**config.mk**
```make
export PLATFORM = ihp-sg13g2
export DESIGN_NAME = variable_node_update
export DESIGN_NICKNAME = d
export VERILOG_FILES = /design/src/rtl/ldpc_bp_pkg.sv /design/src/rtl/llr_saturate.sv /design/src/rtl/variable_node_update.sv
export SDC_FILE = /design/constraint.sdc
export NUM_CORES = 1
export LEC_CHECK = 0
export BUFFER_PORTS_ARGS = -buffer_cell sg13g2_buf_2
export CAP_MARGIN = 25
export CELL_PAD_IN_SITES_DETAIL_PLACEMENT = 1
export CELL_PAD_IN_SITES_GLOBAL_PLACEMENT = 1
export CORE_MARGIN = 30
export CORE_UTILIZATION = 44
export DETAILED_ROUTE_END_ITERATION = 12
export GPL_ROUTABILITY_DRIVEN = 0
export PLACE_DENSITY_LB_ADDON = 0.1
export SLEW_MARGIN = 20
export SYNTH_ARGS = -nofsm -noshare
export SYNTH_HDL_FRONTEND = slang
export SYNTH_SLANG_ARGS = --single-unit
```
**constraint.sdc**
```tcl
create_clock -name clk -period 2.13 [get_ports clk]
set_input_delay 0.426 -clock clk [delete_from_list [all_inputs] [get_ports clk]]
set_output_delay 0.426 -clock clk [all_outputs]
set_load 0.005 [all_outputs]
```
**src/rtl/ldpc_bp_pkg.sv**
```systemverilog
// Shared definitions for the LDPC belief-propagation datapath: default widths,
// variable-node FSM encoding and LLR saturation limits.
package ldpc_bp_pkg;

   localparam int DW_DEF = 6;
   localparam int SW_DEF = 9;

   typedef enum logic [1:0] {
      IDLE     = 2'd0,
      WAIT_SUM = 2'd1,
      EMIT     = 2'd2,
      DONE     = 2'd3
   } vnu_state_t;

   // Symmetric limit: the most-negative code is never produced.
   function automatic int llr_max(input int dw);
      return (1 << (dw - 1)) - 1;
   endfunction

   localparam int LLR_MAX = llr_max(DW_DEF);
   localparam int LLR_MIN = -LLR_MAX;

endpackage

```
**src/rtl/llr_saturate.sv**
```systemverilog
// Narrows an SW+1-bit extrinsic difference to DW-bit message width.
// VNU_SATURATE_EN defined: symmetric clip; undefined: plain wrap (truncate).
module llr_saturate
   import ldpc_bp_pkg::*;
#(
   parameter int DW = DW_DEF,
   parameter int SW = SW_DEF
) (
   input  logic signed [SW:0]   diff,
   output logic signed [DW-1:0] sat
);

`ifdef VNU_SATURATE_EN
   localparam logic signed [SW:0] MAX_V = (SW+1)'(llr_max(DW));
   localparam logic signed [SW:0] MIN_V = -MAX_V;

   always_comb begin
      sat = diff[DW-1:0];
      if (diff > MAX_V)
         sat = MAX_V[DW-1:0];
      else if (diff < MIN_V)
         sat = MIN_V[DW-1:0];
   end
`else
   logic unused_hi;

   assign unused_hi = ^diff[SW:DW];
   assign sat       = diff[DW-1:0];
`endif

endmodule

```
**src/rtl/variable_node_update.sv**
```systemverilog
// Variable-node update: captures the column total, makes the hard decision and
// streams one extrinsic message per edge. Clipping selected by VNU_SATURATE_EN.
module variable_node_update
   import ldpc_bp_pkg::*;
#(
   parameter int DW     = DW_DEF,
   parameter int SW     = SW_DEF,
   parameter int COL_WT = 3
) (
   input  logic                 clk,
   input  logic                 rst_n,
   input  logic                 start,
   input  logic signed [SW-1:0] col_sum,
   input  logic                 sum_valid,
   input  logic signed [DW-1:0] c2v_in,
   input  logic                 c2v_valid,
   output logic signed [DW-1:0] v2c_out,
   output logic                 v2c_valid,
   output logic                 hard_bit,
   output logic                 busy,
   output logic                 done
);

   localparam int CW = $clog2(COL_WT + 1);

   vnu_state_t           state, state_nxt;
   logic signed [SW-1:0] sum_reg;
   logic [CW-1:0]        cnt;
   logic signed [SW:0]   diff;
   logic signed [DW-1:0] diff_sat;
   logic                 capture, accept, last_edge;

   assign capture   = (state == WAIT_SUM) && sum_valid;
   assign accept    = (state == EMIT) && c2v_valid;
   assign last_edge = (cnt == CW'(COL_WT - 1));

   // One guard bit so the subtraction can never overflow before narrowing.
   assign diff = (SW+1)'(sum_reg) - (SW+1)'(c2v_in);

   llr_saturate #(.DW(DW), .SW(SW)) u_sat (
      .diff (diff),
      .sat  (diff_sat)
   );

   always_comb begin
      state_nxt = state;
      case (state)
         IDLE:     if (start)     state_nxt = WAIT_SUM;
         WAIT_SUM: if (sum_valid) state_nxt = EMIT;
         EMIT:     if (accept && last_edge) state_nxt = DONE;
         DONE:     state_nxt = IDLE;
         default:  state_nxt = IDLE;
      endcase
   end

   always_ff @(posedge clk or negedge rst_n) begin
      if (!rst_n) begin
         state     <= IDLE;
         sum_reg   <= '0;
         cnt       <= '0;
         v2c_out   <= '0;
         v2c_valid <= 1'b0;
         hard_bit  <= 1'b0;
      end else begin
         state     <= state_nxt;
         v2c_valid <= accept;
         if (capture) begin
            sum_reg  <= col_sum;
            hard_bit <= col_sum[SW-1];
            cnt      <= '0;
         end
         if (accept) begin
            v2c_out <= diff_sat;
            cnt     <= cnt + 1'b1;
         end
      end
   end

   assign busy = (state != IDLE);
   assign done = (state == DONE);

endmodule

```
**ihp-sg13g2_excerpts/config.mk**
```make
# Excerpt of ihp-sg13g2/config.mk
# The design's config.mk overrides what is set with ?=.
export DONT_USE_CELLS += \
sg13g2_lgcp_1 \
sg13g2_sighold \
sg13g2_slgcp_1 \
sg13g2_dfrbp_2
export IO_PLACER_V ?= Metal2
export IO_PLACER_H ?= Metal3
export CORE_MARGIN ?= 17.5
export PLACE_DENSITY ?= 0.65
export MIN_ROUTING_LAYER    ?= Metal2
export MAX_ROUTING_LAYER    ?= Metal5
```
**ihp-sg13g2_excerpts/tech.lef**
```lef
# Excerpt of ihp-sg13g2/lef/sg13g2_tech.lef
LAYER Metal1
  TYPE ROUTING ;
  DIRECTION HORIZONTAL ;
  PITCH 0.42 ;
  WIDTH 0.16 ;
END Metal1
LAYER Metal2
  TYPE ROUTING ;
  DIRECTION VERTICAL ;
  PITCH 0.48 ;
  WIDTH 0.20 ;
END Metal2
LAYER Metal3
  TYPE ROUTING ;
  DIRECTION HORIZONTAL ;
  PITCH 0.42 ;
  WIDTH 0.20 ;
END Metal3
LAYER Metal4
  TYPE ROUTING ;
  DIRECTION VERTICAL ;
  PITCH 0.48 ;
  WIDTH 0.20 ;
END Metal4
LAYER Metal5
  TYPE ROUTING ;
  DIRECTION HORIZONTAL ;
  PITCH 0.42 ;
  WIDTH 0.20 ;
END Metal5
# Excerpt of ihp-sg13g2/lef/sg13g2_stdcell.lef
SITE CoreSite
  CLASS CORE ;
  SIZE 0.48 BY 3.78 ;
END CoreSite
```
**ihp-sg13g2_excerpts/setRC.tcl**
```tcl
# Excerpt of ihp-sg13g2/setRC.tcl
# Resistance in kohm and capacitance in pF, per um of wire. Final timing uses extracted values instead.
set_layer_rc -layer Metal2 -resistance 2.53519E-03 -capacitance 1.69121E-04
set_layer_rc -layer Metal3 -resistance 1.54329E-03 -capacitance 1.82832E-04
set_layer_rc -layer Metal4 -resistance 6.31424E-04 -capacitance 1.66454E-04
set_layer_rc -layer Metal5 -resistance 6.84051E-04 -capacitance 8.57431E-05
set_wire_rc -signal -resistance 2.07259E-03 -capacitance 1.73072E-04
set_wire_rc -clock -resistance 2.48603E-03 -capacitance 1.44812E-04
```
**ihp-sg13g2_excerpts/cells.lib**
```liberty
/* Parts of the Liberty data used for synthesis and timing (excerpt, values as in the source). It
   holds, for a selection of cell families, the type with the most instances after synthesis of the
   first run. Some cells of the worst setup path after synthesis of the first run are included. Some
   of that path's arcs have their delay table, with only the index points near the path's slews and
   loads. Of an arc's conditions, only those that set its delay on the path are kept. Further tables
   are examples, with their first few index points only. Other cells, attributes and tables are
   omitted. */
/* ihp-sg13g2/lib/sg13g2_stdcell_typ_1p20V_25C.lib */
library (sg13g2_stdcell_typ_1p20V_25C) {
  delay_model : table_lookup;
  capacitive_load_unit (1,pf);
  leakage_power_unit : "1pW";
  time_unit : "1ns";
  voltage_unit : "1V";
  nom_temperature : 25;
  nom_voltage : 1.2;
  operating_conditions (sg13g2_stdcell_typ_1p20V_25C) {
    process : 1;
    temperature : 25;
    voltage : 1.2;
  }
  lu_table_template (TIMING_DELAY_7x7ds1) {
    variable_1 : input_net_transition;
    variable_2 : total_output_net_capacitance;
  }
  power_lut_template (passive_POWER_7x1ds1) {
    variable_1 : input_transition_time;
  }
  cell (sg13g2_a221oi_1) {
    area : 14.5152;
    pin (Y) {
      direction : "output";
      function : "!((A1*A2)+(B1*B2)+C1)";
      timing () {
        related_pin : "A2";
        timing_sense : negative_unate;
        timing_type : combinational;
        when : "(A1 * B1 * !B2 * !C1)";
        cell_rise (TIMING_DELAY_7x7ds1) {
          index_1 ("0.0186, 0.0966, 0.174");
          index_2 ("0.001, 0.0234");
          values ( \
            "0.118621, 0.318279", \
            "0.148888, 0.349803", \
            "0.16945, 0.373222" \
          );
        }
      }
    }
    pin (A1) {
      direction : "input";
      capacitance : 0.00296655;
    }
    pin (A2) {
      direction : "input";
      capacitance : 0.00300247;
    }
    pin (B1) {
      direction : "input";
      capacitance : 0.00292453;
    }
    pin (B2) {
      direction : "input";
      capacitance : 0.00302059;
    }
    pin (C1) {
      direction : "input";
      capacitance : 0.0028559;
    }
  }
  cell (sg13g2_dfrbpq_1) {
    area : 48.9888;
    cell_leakage_power : 510.516;
    pin (Q) {
      direction : "output";
      function : "IQ";
    }
    pin (CLK) {
      direction : "input";
      capacitance : 0.00276968;
      internal_power () {
        rise_power (passive_POWER_7x1ds1) {
          index_1 ("0.0186, 0.0966, 0.174");
          values ( \
            "0.0110468, 0.0106605, 0.0106869" \
          );
        }
      }
    }
    pin (D) {
      direction : "input";
      capacitance : 0.00141962;
    }
    pin (RESET_B) {
      direction : "input";
      capacitance : 0.00508666;
    }
    ff (IQ,IQN) {
      clear : "RESET_B'";
      clocked_on : "CLK";
      next_state : "D";
    }
  }
  cell (sg13g2_nand2b_1) {
    area : 9.072;
    cell_leakage_power : 128.618;
    pin (Y) {
      direction : "output";
      function : "!(!A_N*B)";
    }
    pin (A_N) {
      direction : "input";
      capacitance : 0.00224218;
    }
    pin (B) {
      direction : "input";
      capacitance : 0.00302537;
    }
  }
  cell (sg13g2_nand4_1) {
    area : 10.8864;
    pin (Y) {
      direction : "output";
      function : "!(A*B*C*D)";
      timing () {
        related_pin : "C";
        timing_sense : negative_unate;
        timing_type : combinational;
        cell_rise (TIMING_DELAY_7x7ds1) {
          index_1 ("0.0966, 0.174");
          index_2 ("0.001, 0.0234");
          values ( \
            "0.06469, 0.141592", \
            "0.0828102, 0.177369" \
          );
        }
        cell_fall (TIMING_DELAY_7x7ds1) {
          index_1 ("0.0186, 0.0966, 0.174, 0.3294");
          index_2 ("0.001, 0.0234, 0.039");
          values ( \
            "0.0791897, 0.257114, 0.379621", \
            "0.10484, 0.287102, 0.410026", \
            "0.122763, 0.31317, 0.436788", \
            "0.149237, 0.359991, 0.487556" \
          );
        }
      }
    }
    pin (A) {
      direction : "input";
      capacitance : 0.00287103;
    }
    pin (B) {
      direction : "input";
      capacitance : 0.00301034;
    }
    pin (C) {
      direction : "input";
      capacitance : 0.00302907;
    }
    pin (D) {
      direction : "input";
      capacitance : 0.00299934;
    }
  }
  cell (sg13g2_nor2b_2) {
    area : 12.7008;
    pin (Y) {
      direction : "output";
      function : "!(A+!B_N)";
      timing () {
        related_pin : "B_N";
        timing_sense : positive_unate;
        timing_type : combinational;
        cell_fall (TIMING_DELAY_7x7ds1) {
          index_1 ("0.0186, 0.0966, 0.174");
          index_2 ("0.001, 0.0468");
          values ( \
            "0.0700496, 0.129777", \
            "0.10684, 0.167617", \
            "0.131482, 0.193655" \
          );
        }
      }
    }
    pin (A) {
      direction : "input";
      capacitance : 0.00567165;
    }
    pin (B_N) {
      direction : "input";
      capacitance : 0.00268047;
    }
  }
  cell (sg13g2_o21ai_1) {
    area : 9.072;
    cell_leakage_power : 126.64;
    pin (Y) {
      direction : "output";
      function : "!((A1+A2)*B1)";
    }
    pin (A1) {
      direction : "input";
      capacitance : 0.00337155;
    }
    pin (A2) {
      direction : "input";
      capacitance : 0.0033406;
    }
    pin (B1) {
      direction : "input";
      capacitance : 0.00320963;
    }
  }
}
```
The excerpt's cells in the synthesized netlist of the first run
{"cell_type": "dfrbpq_1", "count": 18, "area_um2": 881.8}
{"cell_type": "o21ai_1", "count": 11, "area_um2": 99.8}
{"cell_type": "nand2b_1", "count": 9, "area_um2": 81.6}
{"cell_type": "nor2b_2", "count": 3, "area_um2": 38.1}
{"cell_type": "nand4_1", "count": 3, "area_um2": 32.7}
{"cell_type": "a221oi_1", "count": 1, "area_um2": 14.5}
{"cell_type": "types not in the excerpt (19)", "count": 55, "area_um2": 578.8}
{"cell_type": "total", "count": 100, "area_um2": 1727.3}

Worst setup path after synthesis of the first run, arc by arc
Ideal clock, no wire load.
{"block": "synth_path_start", "kind": "input to register", "input_arrival_ns": 0.4260}
{"cell_type": "nor2b_2", "pins": "B_N -> Y", "edges": "fall -> fall", "in_slew_ns": 0.0000, "load_pF": 0.0091, "arc_delay_ns": 0.0718}
{"cell_type": "a221oi_1", "pins": "A2 -> Y", "edges": "fall -> rise", "in_slew_ns": 0.0345, "load_pF": 0.0057, "arc_delay_ns": 0.1665}
{"cell_type": "nand4_1", "pins": "C -> Y", "edges": "rise -> fall", "in_slew_ns": 0.1403, "load_pF": 0.0058, "arc_delay_ns": 0.1552}
{"cell_type": "nand4_1", "pins": "C -> Y", "edges": "fall -> rise", "in_slew_ns": 0.1096, "load_pF": 0.0031, "arc_delay_ns": 0.0753}
{"cell_type": "nand3_1", "pins": "B -> Y", "edges": "rise -> fall", "in_slew_ns": 0.0520, "load_pF": 0.0014, "arc_delay_ns": 0.0671}
{"block": "synth_path_end", "arrival_time_ns": 0.9618, "t_required_ns": 2.0028, "setup_slack_ns": 1.0410}

==> results of run 1 <==
[cell families after synthesis]
logic type / share of synthesized area
AOI/OAI and AO/OA: 0.103
xor gates and xnor gates: 0.0420
buffers and inverters: 0.0158
DFF: 0.511
muxes: 0.0735
and+or+nand+nor: 0.255
[power groups by stage]
stage               Clock [mW]  Combinational (mW)  Sequential (mW)
CTS                      0.130               0.402            0.747
detailed placement           0               0.401            0.754
finish                   0.123               0.396            0.744
floorplan                    0               0.271            0.739
global route             0.144               0.445            0.759
global placement             0               0.389            0.749
[worst min path at each step]
stage,start,endpoint,cells after the start
5_1_grt,v2c_out[2]$_DFFE_PN0P_,v2c_out[2]$_DFFE_PN0P_,2
4_1_cts,v2c_out[2]$_DFFE_PN0P_,v2c_out[2]$_DFFE_PN0P_,2
2_1_floorplan,v2c_out[0]$_DFFE_PN0P_,v2c_out[0]$_DFFE_PN0P_,2
3_3_place_gp,v2c_out[2]$_DFFE_PN0P_,v2c_out[2]$_DFFE_PN0P_,2
3_5_place_dp,v2c_out[1]$_DFFE_PN0P_,v2c_out[1]$_DFFE_PN0P_,2
6_report,v2c_out[2]$_DFFE_PN0P_,v2c_out[2]$_DFFE_PN0P_,2
[final cells by class]
type,instances,share of cell area
clock buffers,5,0.0222
repair buffers,31,0.134
clock inverters,2,0.00533
multi-input cells,78,0.401
flip-flops and latches,18,0.432
inverters,2,0.00533
[cell usage after synthesis]
| cell | count |
|---|---|
| inv_1 | 2 |
| nand2_2 | 1 |
| nand2b_1 | 9 |
| nor2b_1 | 7 |
| xor2_1 | 1 |
| a21oi_1 | 3 |
| nor2_1 | 6 |
| mux2_1 | 7 |
| dfrbpq_1 | 18 |
| nand3b_1 | 1 |
| a221oi_1 | 1 |
| o21ai_1 | 11 |
| nor3_1 | 1 |
| nand3_1 | 5 |
| buf_2 | 1 |
| nand4_1 | 3 |
| and2_1 | 4 |
| and4_1 | 1 |
| a21o_1 | 2 |
| buf_1 | 1 |
| nor2b_2 | 3 |
| or2_1 | 1 |
| a22oi_1 | 1 |
| xnor2_1 | 4 |
| nand2_1 | 6 |
[metal layers]
metal,share of wire,global-route usage
Metal2,0.55,0.0825
Metal3,0.44,0.0538
Metal4,0.0072,0
Metal5,0,0
[tightest hold or removal path, stage by stage, from the launching register on]
cell and delay, ps:
dfrbpq_1 180, nand2_1 40, o21ai_1 40
[stage by stage]
| step | util | cell area (sq um) | setup slack (ps) |
|---|---|---|---|
| final | 0.541 | 2040 | 1050 |
| after global routing | 0.541 | 2040 | 991 |
| after CTS | 0.541 | 2040 | 1060 |
| after detailed placement | 0.526 | 1980 | 856 |
| after global placement | 0.526 | 1980 | 892 |
| after floorplan | - | 1730 | 1040 |
==> flow_summary.ini, run 1 <==
[timing]
hold_viol = 0
finalCritPeriodShare = 0.509
worst_pin_slew_ps = 221
drv_fanout = 0
maxClockFrequency_mhz = 922
setup_tns_ps = 0
hold_slack_ps = 289
rsz0062_at_grt = false
final-setup-viol-count = 0
slew_viol_final = 0
fin_crit_ps = 1080
skew_ps = 7.66
relSlewSlack = 0.912

[pwr]
power_frac_clock = 0.097
power_mw = 1.26
p_comb_frac = 0.314
p_per_area_nw_per_um2 = 618
p_leak_nw = 106
p_int_mw = 0.937
ir_drop_mv = 2.13
switching_share = 0.257
seq_power_share = 0.589
p_switching_mw = 0.324

[critical_path]
required_ps = 2200
worst_setup_path_start_kind = primary input
cp_num_cells = 6
worstSetupEndpoint = v2c_out[4]$_DFFE_PN0P_
arrival_ps = 1150
cpMostUsedCell = nand4_1
cp_slowest_cell = a221oi_1
critical_path.cell_chain = buf_2, nor2b_2, a221oi_1, nand4_1, nand4_1, nand3_1
r2r_setup_slack_ps = 1150
reg2reg_from = sum_reg[1]$_DFFE_PN0P_
critical_path.top_delay_family = simple AND/OR/NAND/NOR gates
cp_num_buf_inv = 1
endpoint_kind = flip-flop
path_class = in -> reg
reg2reg_to = v2c_out[4]$_DFFE_PN0P_
worst-path-max-fanout = 5
ff2ff_path_depth = 5
crit_start = c2v_in[1]
critPathMaxStageDelay_ps = 210

[global_routing]
grt_max_degree = 9
gr-total-overflow = 0
antenna_found_initial = 0
grt_pass1_wl_mm = 5.42
grt_usage = 0.0333
grt_pass1_vias = 806

[finish]
final_net_count = 156
antenna_cells = 0
multi_input_area_sq_um = 818
final_common_cell = buf_2
layout_common_cells = buf_2, dfrbpq_1, o21ai_1, nand2b_1
fin_cells = 136
area_growth_pct = 18.2
fillers = 262
register_area_sq_um = 882
drive_above_1_share = 0.265

[routing]
drc_errors = 0
ant_nets = 0
first_iter_violations = 34
wl_metal4_um = 25
routedWlPerCell_um = 25.6
routed_wirelength_mm = 3.48
drt-metal2-wl_mm = 1.91
vias = 771
drtPass1Iterations = 4
route.metal3.wl_mm = 1.55
avgViaCountPerCell = 5.67

[synth]
synth-seq-cells = 18
synth_top_area_share = 0.511
ys_top_cells_by_area = dfrbpq_1, mux2_1, o21ai_1, nand2b_1, nor2b_1
synthCells = 100
syn_nets = 120
avgSynthCellArea_sq_um = 17.3
synth.distinct_cells = 25
yosysTopAreaCell = dfrbpq_1
ys_seq_area_frac = 0.511
ys_warn_count = 1
synth_area_sq_um = 1730

[die]
die_h_um = 123
fp.dieW_um = 123
die-area_sq_um = 15000
rows = 16
nWellTaps = 0
start_util = 0.458
core_sq_um = 3770
ioPinCount = 30

[clocking]
postCtsSetupBuffers = 0
htree_num_levels = 2
holdBufCountCts = 0
max-clock-path-buffers = 2
cts_inserted_buffers = 5
post_cts_resized = 0
clk_pin_slew_ps = 60
tritoncts = done
cts_root_buffer = buf_2
insertion_delay_ps = 190
cts.sinks = 18

[flow_run]
cap_viol_max_count = 0

[worst_hold_path]
worstHoldPathType = reg -> reg

[placed_design]
dpl.cell_count = 129
port_buffers = 27
dp_hpwl_mm = 2.89

[outcome]
outcome = completed
No activity file was read; power rests on OpenSTA's default activity.
==> inputs of run 2 (changes only) <==
Settings changed: ABC_AREA set to 1, CORE_UTILIZATION 44 to 36.
Clock period 2.13 ns to 0.91 ns, I/O delays scaled along.
==> run 2 against run 1 <==
Effect of this change: die area up 7.2%; core utilization down 6.9 points; hold slack worse by 110 ps; via count down 5.2%; first-iteration DRC count down 21%; final cell count up 2.9%; setup slack worse by 1000 ps; largest cell class unchanged.
==> flow_summary.ini, run 2 <==
[outcome]
outcome = completed

[timing]
final-setup-viol-count = 0
rsz0062_at_grt = true
maxClockFrequency_mhz = 1100
worst_pin_slew_ps = 146
drv_fanout = 0
hold_slack_ps = 174
slew_viol_final = 0
fin_crit_ps = 908
finalCritPeriodShare = 0.997
skew_ps = 6.05
relSlewSlack = 0.942
hold_viol = 0

[critical_path]
worst-path-max-fanout = 3
endpoint_kind = flip-flop
arrival_ps = 990
path_class = reg -> reg
worst_setup_path_start_kind = flip-flop
critPathMaxStageDelay_ps = 200
cpMostUsedCell = nand2_2
critical_path.cell_chain = nor2_2, o21ai_1, nand2_1, nand2_2, nand2_2, nand2_2, nand2_2, nand2_2, nand2_2, nand3_1, nand2_1
required_ps = 990
cp_slowest_cell = dfrbpq_2

[routing]
ant_nets = 0
route.metal3.wl_mm = 1.45
drt-metal2-wl_mm = 1.92
wl_metal4_um = 8
avgViaCountPerCell = 5.22
routed_wirelength_mm = 3.38
drc_errors = 0
first_iter_violations = 27
drtPass1Iterations = 2
routedWlPerCell_um = 24.1
vias = 731

[pwr]
seq_power_share = 0.571
switching_share = 0.263
p_switching_mw = 0.782
p_per_area_nw_per_um2 = 1470
p_comb_frac = 0.331
power_frac_clock = 0.098
ir_drop_mv = 7.37
p_int_mw = 2.19
power_mw = 2.97
p_leak_nw = 136

[global_routing]
grt_pass1_wl_mm = 5.22
antenna_found_initial = 0
gr-total-overflow = 0
grt_usage = 0.0305
grt_pass1_vias = 798
grt_max_degree = 9

[synth]
synth.distinct_cells = 17
yosysTopAreaCell = dfrbpq_1
synth_comb_area_leader = simple AND/OR/NAND/NOR gates
ys_top_cells_by_area = dfrbpq_1, mux2_1, xnor2_1, nand2_1, nand2_2
ys_seq_area_frac = 0.545
synth_xor_xnor_area_share = 0.0718
syn_nets = 113
yosys-top-cells-count = dfrbpq_1, nand2_1, inv_1, nor2_1, xnor2_1
muxShareOfSynthArea = 0.0786
synthSimpleGateAreaFrac = 0.181
avgSynthCellArea_sq_um = 17.4
synth_area_sq_um = 1620
synth_top_area_share = 0.545
synthMostInstantiatedCell = dfrbpq_1
synthCells = 93
synth-seq-cells = 18
ys.flop_type = dfrbpq_1
ys_warn_count = 1
synth_compound_area_frac = 0.0730

[die]
die-area_sq_um = 16100
rows = 17
start_util = 0.377
nWellTaps = 0
die_h_um = 127
ioPinCount = 30
core_sq_um = 4290
fp.dieW_um = 127

[clocking]
htree_num_levels = 2
cts.sinks = 18
clk_pin_slew_ps = 60
cts_root_buffer = buf_2
cts_inserted_buffers = 5
max-clock-path-buffers = 2
tritoncts = done
holdBufCountCts = 0
insertion_delay_ps = 190

[finish]
area_growth_pct = 25.1
fillers = 320
register_area_sq_um = 884
final_net_count = 160
drive_above_1_share = 0.336
final_common_cell = buf_2
multi_input_area_sq_um = 657
antenna_cells = 0
layout_common_cells = buf_2, dfrbpq_1, buf_1, inv_1, nand2_1

[flow_run]
cap_viol_max_count = 0

[placed_design]
dp_hpwl_mm = 2.85
port_buffers = 27

[worst_hold_path]
worstHoldPathType = in -> reg
-- run 2: changes by cell type after synthesis, sizes merged, moves of 4 or more --
| cell | delta |
|---|---|
| inv | +9 |
| o21ai | -5 |
| and2 | -4 |
| a21oi | +4 |
| xnor2 | +4 |
| nand2b | -5 |
| nand2 | +9 |
| nor2b | -9 |
-- run 2: logic make-up after synthesis --
group           Yosys count
flops                    18
buf+inv                  13
simple gates             34
xor+xnor                  8
compound gates           13
mux                       7
-- run 2: area by class of cell --
type / count / area share
clock buffers: 5 / 0.0224
clock inverters: 2 / 0.00538
inverters: 11 / 0.0332
multi-input cells: 62 / 0.325
flip-flops and latches: 18 / 0.437
repair buffers: 42 / 0.178
-- run 2: worst max-delay path, delay by kind of cell (launching register included) --
kind | cells | cell delay (ps)
flops | 1 | 200
compound gates | 1 | 110
simple gates | 10 | 480
-- run 2: stage by stage --
stage	setup WS (ps)	util	cells	TNS, ps	cell area (sq um)
2_1_floorplan	9.48	-	93	0	1620
4_1_cts	-27.0	0.472	140	-27.0	2020
3_3_place_gp	-87.0	0.456	132	-114	1950
3_5_place_dp	-106	0.456	132	-174	1950
6_report	2.40	0.472	140	0	2020
5_1_grt	-108	0.472	140	-124	2020
-- run 2: worst paths after layout --
path / startpoint / endpoint / slack, ps / cells past startpoint
max: sum_reg[1]$_DFFE_PN0P_ / v2c_out[5]$_DFFE_PN0P_ / 2 / 11
min in group asynchronous: rst_n / state[0]$_DFFE_PN0P_ / 180 / 1
max in group asynchronous: rst_n / sum_reg[1]$_DFFE_PN0P_ / 520 / 2
max reg2reg: sum_reg[1]$_DFFE_PN0P_ / v2c_out[5]$_DFFE_PN0P_ / 2 / 11
min reg2reg: v2c_out[5]$_DFFE_PN0P_ / v2c_out[5]$_DFFE_PN0P_ / 310 / 2
min: col_sum[3] / sum_reg[3]$_DFFE_PN0P_ / 170 / 2
-- run 2: what timing repair did --
item / 4_1_cts / 5_1_grt
gates resized for setup: 2 / 0
setup buffers: 1 / 0
setup endpoints to repair: 1 / 2
hold endpoints to repair: 0 / 0
pin swaps: 5 / 3
-- run 2: metal layers --
layer   track usage  share of wire
Metal2       0.0768           0.57
Metal3       0.0486           0.43
Metal4            0         0.0024
Metal5            0              0
-- run 2: power by group through the flow --
stage | Combinational (mW) | Sequential, mW | Clock [mW]
after floorplan | 0.612 | 1.69 | 0
after global routing | 1.12 | 1.73 | 0.336
final | 0.984 | 1.70 | 0.293
after global placement | 0.971 | 1.70 | 0
after CTS | 1.02 | 1.70 | 0.308
after detailed placement | 1.01 | 1.71 | 0
==> inputs of run 3 (changes only) <==
--- a/config.mk
+++ b/config.mk
@@ -12,3 +12,3 @@
 export CELL_PAD_IN_SITES_GLOBAL_PLACEMENT = 1
-export CORE_MARGIN = 30
+export CORE_MARGIN = 20
 export CORE_UTILIZATION = 36
==> constraint.sdc (replaced) <==
create_clock -name clk -period 0.91 [get_ports clk]
set_input_delay 0.1365 -clock clk [delete_from_list [all_inputs] [get_ports clk]]
set_output_delay 0.1365 -clock clk [all_outputs]
set_load 0.005 [all_outputs]
==> run 3 against run 2 <==
Effect of this change: the run now ends with setup timing unresolved; combinational power up 0.4%; register-to-register slack worse by 20 ps; sequential share of layout area down 0.45 points; non-clock buffer count up 3; flip-flop and latch count unchanged; core utilization up 0.59 points; die area down 29%; final cell count up 2.1%; critical endpoint unchanged.
==> flow_summary.ini, run 3 (synthesis results as in run 2) <==
[outcome]
outcome = complete, but fails checks
violations = setup timing

[timing]
drv_fanout = 0
relSlewSlack = 0.943
finalCritPeriodShare = 1.02
hold_slack_ps = 127
rsz0062_at_grt = true
setup_tns_ps = -14.4
skew_ps = 3.69
hold_viol = 0
maxClockFrequency_mhz = 1080
worst_pin_slew_ps = 142
slew_viol_final = 0
fin_crit_ps = 924
final-setup-viol-count = 1
setup_slack_ps = -14.4

[critical_path]
path_class = reg -> reg
cpMostUsedCell = nand2_2
required_ps = 990
cp_slowest_cell = dfrbpq_2
critical_path.cell_chain = nor2_2, o21ai_1, nand2_1, nand2_2, nand2_2, nand2_2, nand2_2, nand3_1, nand3_1, nand2_1
endpoint_kind = flip-flop
critPathMaxStageDelay_ps = 200
arrival_ps = 1010
worst-path-max-fanout = 2
critical_path.top_delay_family = simple AND/OR/NAND/NOR gates
cp_num_buf_inv = 0
worst_setup_path_start_kind = flip-flop

[finish]
fin_cells = 143
layout_common_cells = buf_2, dfrbpq_1, buf_1, inv_1, nand2_1
antenna_cells = 0
final_area_sq_um = 2050
final_net_count = 163
fin_util = 0.478
area_growth_pct = 26.7
fillers = 316
drive_above_1_share = 0.336
final_common_cell = buf_2

[clocking]
cts.sinks = 18
max-clock-path-buffers = 2
htree_num_levels = 2
insertion_delay_ps = 190
cts_root_buffer = buf_2
cts_inserted_buffers = 5
clk_pin_slew_ps = 60
holdBufCountCts = 0
tritoncts = done

[global_routing]
metal2_usage = 0.116
grt_max_degree = 9
grt_pass1_wl_mm = 5.00
grt-busiest-layer = Metal2
grt_usage = 0.0430
use_metal4 = 0.000875
gr-total-overflow = 0
antenna_found_initial = 0
grt_pass1_vias = 807
metal3_usage = 0.0627

[die]
die-area_sq_um = 11500
core_sq_um = 4290
die_h_um = 107
rows = 17
nWellTaps = 0
start_util = 0.377
fp.dieW_um = 107
ioPinCount = 30

[pwr]
p_leak_nw = 136
power_mw = 2.99
ir_drop_mv = 9.44
p_per_area_nw_per_um2 = 1460

[routing]
route.metal3.wl_mm = 1.29
vias = 729
routedWlPerCell_um = 22.2
wl_metal4_um = 75
drt-metal2-wl_mm = 1.80
routed_wirelength_mm = 3.17
first_iter_violations = 35
avgViaCountPerCell = 5.10
drtPass1Iterations = 4
drc_errors = 0
ant_nets = 0

[worst_hold_path]
worstHoldPathType = in -> async

[placed_design]
placedInstanceArea_sq_um = 1960
post-place-ws_ps = -69.6
dpl.cell_count = 133
dp_hpwl_mm = 2.54
port_buffers = 27

[flow_run]
cap_viol_max_count = 0
run 3: cell types whose count changed in the layout (fill, tap and decap cells not counted), sizes merged:
cell  before  now
buf       47   50
run 3: where the power goes:
| part | internal, mW | switching, mW |
|---|---|---|
| Combinational | 0.522 | 0.466 |
| Sequential | 1.57 | 0.141 |
| Clock | 0.116 | 0.177 |
| Total | 2.20 | 0.785 |
run 3: final timing paths:
path | cells past startpoint | slack, ps | startpoint | endpoint
worst max register to register | 10 | -10 | sum_reg[0]$_DFFE_PN0P_ | v2c_out[5]$_DFFE_PN0P_
min in group clk | 3 | 130 | start | state[0]$_DFFE_PN0P_
max in group asynchronous | 2 | 580 | rst_n | sum_reg[1]$_DFFE_PN0P_
worst min-delay path | 1 | 130 | rst_n | state[1]$_DFFE_PN0P_
worst min register to register | 2 | 310 | v2c_out[5]$_DFFE_PN0P_ | v2c_out[5]$_DFFE_PN0P_
worst max-delay path | 10 | -10 | sum_reg[0]$_DFFE_PN0P_ | v2c_out[5]$_DFFE_PN0P_
run 3: per-layer routing:
metal	part of all wire	up-vias
Metal1	-	411
Metal5	0.00063	-
Metal2	0.57	299
Metal3	0.41	17
Metal4	0.024	2
run 3: layout make-up:
| cell class | instances | area (sq um) | area share |
|---|---|---|---|
| clock inverter | 2 | 10.9 | 0.00531 |
| timing repair buffer | 45 | 379 | 0.185 |
| clock buffer | 5 | 45.4 | 0.0221 |
| sequential | 18 | 885 | 0.432 |
| multi-input combinational | 62 | 660 | 0.322 |
| inverter | 11 | 67.1 | 0.0328 |
run 3: repair_timing:
action	CTS	global route
pin swaps	3	4
setup endpoints to repair	1	5
resized for setup	2	2
setup buffers	4	0
gates cloned	0	0
